File: src/rtl/arb_link_receiver.sv
// Receiving end of the arbiter channel link: splits the 16-bit word stream into
// trigger pulses, comma-framed data blocks with sof/eof, and error/statistics flags.
module arb_link_receiver #(
  parameter int unsigned MAXLEN   = 1024,
  parameter logic [15:0] CH_COMMA = 16'h00BC,
  parameter logic [15:0] CH_TRIG  = 16'h801C
) (
  input  logic        clk,
  input  logic        rst_n,
  input  logic [15:0] din,
  input  logic        kchar,
  output logic        trig,
  output logic [15:0] dout,
  output logic        dvalid,
  output logic        sof,
  output logic        eof,
  output logic        err_kchar,
  output logic        err_long,
  output logic [31:0] trig_cnt,
  output logic [31:0] blk_cnt
);

  localparam logic [15:0] MAXLEN_W = 16'(MAXLEN);

  typedef enum logic [1:0] {
    S_IDLE    = 2'd0,
    S_BLOCK   = 2'd1,
    S_DISCARD = 2'd2
  } state_t;

  state_t      state_q, state_d;
  logic [15:0] hold_q, hold_d;
  logic        first_q, first_d;
  logic [15:0] len_q, len_d;

  logic        trig_q, trig_d;
  logic [15:0] dout_q, dout_d;
  logic        dvalid_q, dvalid_d;
  logic        sof_q, sof_d;
  logic        eof_q, eof_d;
  logic        err_kchar_q, err_kchar_d;
  logic        err_long_q, err_long_d;
  logic [31:0] trig_cnt_q, trig_cnt_d;
  logic [31:0] blk_cnt_q, blk_cnt_d;

  logic is_trig, is_comma, is_badk, is_data;

  assign is_trig  = kchar && (din == CH_TRIG);
  assign is_comma = kchar && (din == CH_COMMA);
  assign is_badk  = kchar && !is_trig && !is_comma;
  assign is_data  = !kchar;

  always_comb begin
    state_d     = state_q;
    hold_d      = hold_q;
    first_d     = first_q;
    len_d       = len_q;
    dout_d      = dout_q;
    dvalid_d    = 1'b0;
    sof_d       = 1'b0;
    eof_d       = 1'b0;
    err_kchar_d = 1'b0;
    err_long_d  = 1'b0;
    blk_cnt_d   = blk_cnt_q;
    // Triggers are out of band and never touch the block state below.
    trig_d      = is_trig;
    trig_cnt_d  = trig_cnt_q + 32'(is_trig);

    case (state_q)
      S_IDLE: begin
        if (is_data) begin
          hold_d  = din;
          first_d = 1'b1;
          len_d   = 16'd1;
          state_d = S_BLOCK;
        end else if (is_badk) begin
          err_kchar_d = 1'b1;
        end
      end

      S_BLOCK: begin
        if (is_data) begin
          dvalid_d = 1'b1;
          dout_d   = hold_q;
          sof_d    = first_q;
          first_d  = 1'b0;
          if (len_q >= MAXLEN_W) begin
            // Held word closes the truncated block; the incoming word is dropped.
            eof_d      = 1'b1;
            err_long_d = 1'b1;
            blk_cnt_d  = blk_cnt_q + 32'd1;
            state_d    = S_DISCARD;
          end else begin
            hold_d = din;
            len_d  = (len_q == 16'hFFFF) ? len_q : len_q + 16'd1;
          end
        end else if (is_comma || is_badk) begin
          dvalid_d    = 1'b1;
          dout_d      = hold_q;
          sof_d       = first_q;
          eof_d       = 1'b1;
          first_d     = 1'b0;
          err_kchar_d = is_badk;
          blk_cnt_d   = blk_cnt_q + 32'd1;
          state_d     = S_IDLE;
        end
      end

      S_DISCARD: begin
        if (is_comma) begin
          state_d = S_IDLE;
        end else if (is_badk) begin
          err_kchar_d = 1'b1;
          state_d     = S_IDLE;
        end
      end

      default: begin
        state_d = S_IDLE;
      end
    endcase
  end

  always_ff @(posedge clk or negedge rst_n) begin
    if (!rst_n) begin
      state_q     <= S_IDLE;
      hold_q      <= '0;
      first_q     <= 1'b0;
      len_q       <= '0;
      trig_q      <= 1'b0;
      dout_q      <= '0;
      dvalid_q    <= 1'b0;
      sof_q       <= 1'b0;
      eof_q       <= 1'b0;
      err_kchar_q <= 1'b0;
      err_long_q  <= 1'b0;
      trig_cnt_q  <= '0;
      blk_cnt_q   <= '0;
    end else begin
      state_q     <= state_d;
      hold_q      <= hold_d;
      first_q     <= first_d;
      len_q       <= len_d;
      trig_q      <= trig_d;
      dout_q      <= dout_d;
      dvalid_q    <= dvalid_d;
      sof_q       <= sof_d;
      eof_q       <= eof_d;
      err_kchar_q <= err_kchar_d;
      err_long_q  <= err_long_d;
      trig_cnt_q  <= trig_cnt_d;
      blk_cnt_q   <= blk_cnt_d;
    end
  end

  assign trig      = trig_q;
  assign dout      = dout_q;
  assign dvalid    = dvalid_q;
  assign sof       = sof_q;
  assign eof       = eof_q;
  assign err_kchar = err_kchar_q;
  assign err_long  = err_long_q;
  assign trig_cnt  = trig_cnt_q;
  assign blk_cnt   = blk_cnt_q;

endmodule

File: config.mk
export PLATFORM = asap7
export DESIGN_NAME = arb_link_receiver
export DESIGN_NICKNAME = d
export VERILOG_FILES = /design/src/rtl/arb_link_receiver.sv
export SDC_FILE = /design/constraint.sdc
export NUM_CORES = 1
export LEC_CHECK = 0
export BUFFER_PORTS_ARGS = -buffer_cell BUFx2_ASAP7_75t_R
export CORE_ASPECT_RATIO = 2
export CORE_MARGIN = 1
export CORE_UTILIZATION = 55
export CORNER = TC
export DETAILED_ROUTE_END_ITERATION = 8
export PLACE_DENSITY_LB_ADDON = 0.3
export REMOVE_ABC_BUFFERS = 1
export SKIP_CTS_REPAIR_TIMING = 1
export SYNTH_ARGS = -nofsm -noshare
export SYNTH_HDL_FRONTEND = slang
export SYNTH_SLANG_ARGS = --single-unit
File: constraint.sdc
# times in ps, capacitances in fF
create_clock -name clk -period 771 [get_ports clk]
set_clock_uncertainty 15 [all_clocks]
set_input_delay 154.2 -clock clk [delete_from_list [all_inputs] [get_ports clk]]
set_output_delay 154.2 -clock clk [all_outputs]
set_load 2 [all_outputs]
==> metrics.txt <==
run status complete, no violations; die height 19.7 um; DR iter-0 viols 175; Layout Nets 796; vias in the first global route between 5000 and 6000; Req. time, crit path 814 ps; worst setup path class in -> reg; Die X 10.8 um; most used cells in the layout excluding fill and tap cells 121 x DFFASRHQNx1, 121 x TIEHIx1, 107 x BUFx2; Hold Path Class reg -> reg; GR Overflow Total 0; post-route ant nets 0; fmax 2.28 GHz; Max Buffers Root-to-Sink 2; unrepaired setup endpoints after global routing false; Worst setup SP type input pin; share of layout cells above drive strength 1 0.306; largest net degree at the start of global routing 66; drt pass-1 iters 3; Row Count 65; vias post-DR approximately 5800; critical-path cell list BUFx2 -> OR4x1 -> OR3x1 -> OR3x1 -> INVx2 -> OR5x1 -> XNOR2x2; first-pass GRT wire length approximately 2.7 mm; setup TNS 0 ps; Tcrit/Tclk final 0.570; Synth Warn # 1; initial cell density of the core 0.556; # H-tree levels 4; Leakage 76.2 nW; slowest CP cell INVx2; register bit count reported by yosys 121; Final setup violation count 0; synthesized area approximately 86 um2; die area 213 um2; CP top delay family simple AND/OR/NAND/NOR gates; library cells used by synthesis 28; Worst-path clk slew 13 ps; Power Total 557 uW; Final Hold Vio Count 0; # diodes 0; Post-Syn Area per Cell 0.156 um2; number of CTS-inserted buffers 17; Power Dens Cells 5230 nW/um2; CTS root buf BUFx4; Min Hold Slack 43.9 ps; Buf/Inv on CP 2; DR WL/cell about 1.8 um; gr usage total 0.0977; Filler cells 784; Worst-Margin Slew 264 ps; Core ar. 154 um2; most frequent CP cell OR3x1; Max-Cap Viols 0; final wirelength 1.67 mm; Avg Vias per Cell 6.33; total clock sinks 121; arrival time worst endpoint 483 ps; setup ws final roughly 330 ps; num ports ~110; routability cong. 0.562; Gate Count Post-Synth 551; CTS tree built; min Tclk post-route between 400 and 500 ps; largest stage delay on the critical path 67 ps; DRC Markers 0; VDD IR max 1.77 mV; worst skew pair latency 86 ps; CP max FO 29; worst reg-to-reg setup slack 386 ps; synth-to-layout area growth 23.8%; placed wire-length estimate about 1.3 mm; Slew Limit Fails 0; sequential share of the synthesized area 0.534; Worst Setup End Kind flip-flop; worst rel slew slack 0.175; port buffer count 104; pre-CTS setup slack 261 ps
[path summary, 6_finish.rpt]
path	startpoint	to	cells after the start
min in group asynchronous	rst_n	dout[9]	1
min reg2reg	len_q[15]	len_q[15]	1
max reg2reg	len_q[10]	hold_q[9]	5
min	len_q[15]	len_q[15]	1
max	din[9]	blk_cnt[8]	7
max in group asynchronous	rst_n	blk_cnt[27]	2
[routing by layer]
layer	up-vias	track usage	wire [um]
M5	0	0.0376	63
M4	60	0.0326	149
M1	2161	-	-
M2	3199	0.193	524
M3	403	0.213	930
M6	0	0	0
M7	-	0	0
[sequential cells by signal, summed over array words and instances (netlist names)]
name and cells:
dvalid 1, trig 1, first_q 1, dout 16, hold_q 16, sof 1, trig_cnt 32, eof 1
len_q 16, state_q 2, blk_cnt 32, err_long 1, err_kchar 1
[logic make-up (layout without fill, tap and decap cells)]
kind of cell | Yosys count | in the layout | synth area share
AND/OR/NAND/NOR | 203 | 203 | 0.225
buffers and inverters | 113 | 232 | 0.0653
other | 1 | 121 | 0.000509
flip-flops | 121 | 121 | 0.534
AO/OA/AOI/OAI | 55 | 55 | 0.0673
XOR/XNOR | 58 | 58 | 0.108
[final cells by class]
class	count	area, um2	area share
Timing Repair Buffer	106	7.77	0.0730
Clock inverter	5	0.365	0.00342
Clock buffer	27	4.80	0.0451
Multi-Input combinational cell	316	34.4	0.324
Tie cell	121	5.29	0.0497
Sequential cell	121	45.9	0.431
Tap cell	130	3.79	0.0356
Inverter	94	4.13	0.0388
[stage by stage]
step                      std cells  cell area [um2]   util
after detailed placement        888              101  0.656
after global routing            920              106  0.689
after CTS                       920              106  0.689
after floorplan                 652             89.7      -
after global placement          888              101  0.656
final                           920              106  0.689
[cells in the mapped netlist (all sizes together)]
master | n | area share
AND2 | 10 | 0.010
AND3 | 10 | 0.010
AND4 | 1 | 0.0012
AO21 | 15 | 0.015
AO31 | 1 | 0.0027
AO32 | 1 | 0.0014
AOI21 | 3 | 0.0041
BUF | 19 | 0.017
DFFASRHQN | 121 | 0.53
INV | 94 | 0.048
NAND2 | 24 | 0.024
NOR2 | 32 | 0.033
NOR3 | 3 | 0.0056
OA21 | 23 | 0.027
OA211 | 2 | 0.0027
OAI21 | 9 | 0.012
OAI22 | 1 | 0.0017
OR2 | 10 | 0.010
OR3 | 45 | 0.046
OR4 | 44 | 0.052
OR5 | 24 | 0.033
TIEHI | 1 | 0.00051
XNOR2 | 56 | 0.10
XOR2 | 2 | 0.0037
[where the power goes]
part | total [mW] | leakage [nW] | internal (mW) | switching, mW
Combinational | 0.152 | 47.8 | 0.0741 | 0.0777
Clock | 0.200 | 7.32 | 0.127 | 0.0733
Sequential | 0.205 | 21.1 | 0.182 | 0.0229
Note: power is estimated with default switching activity, not from simulation.
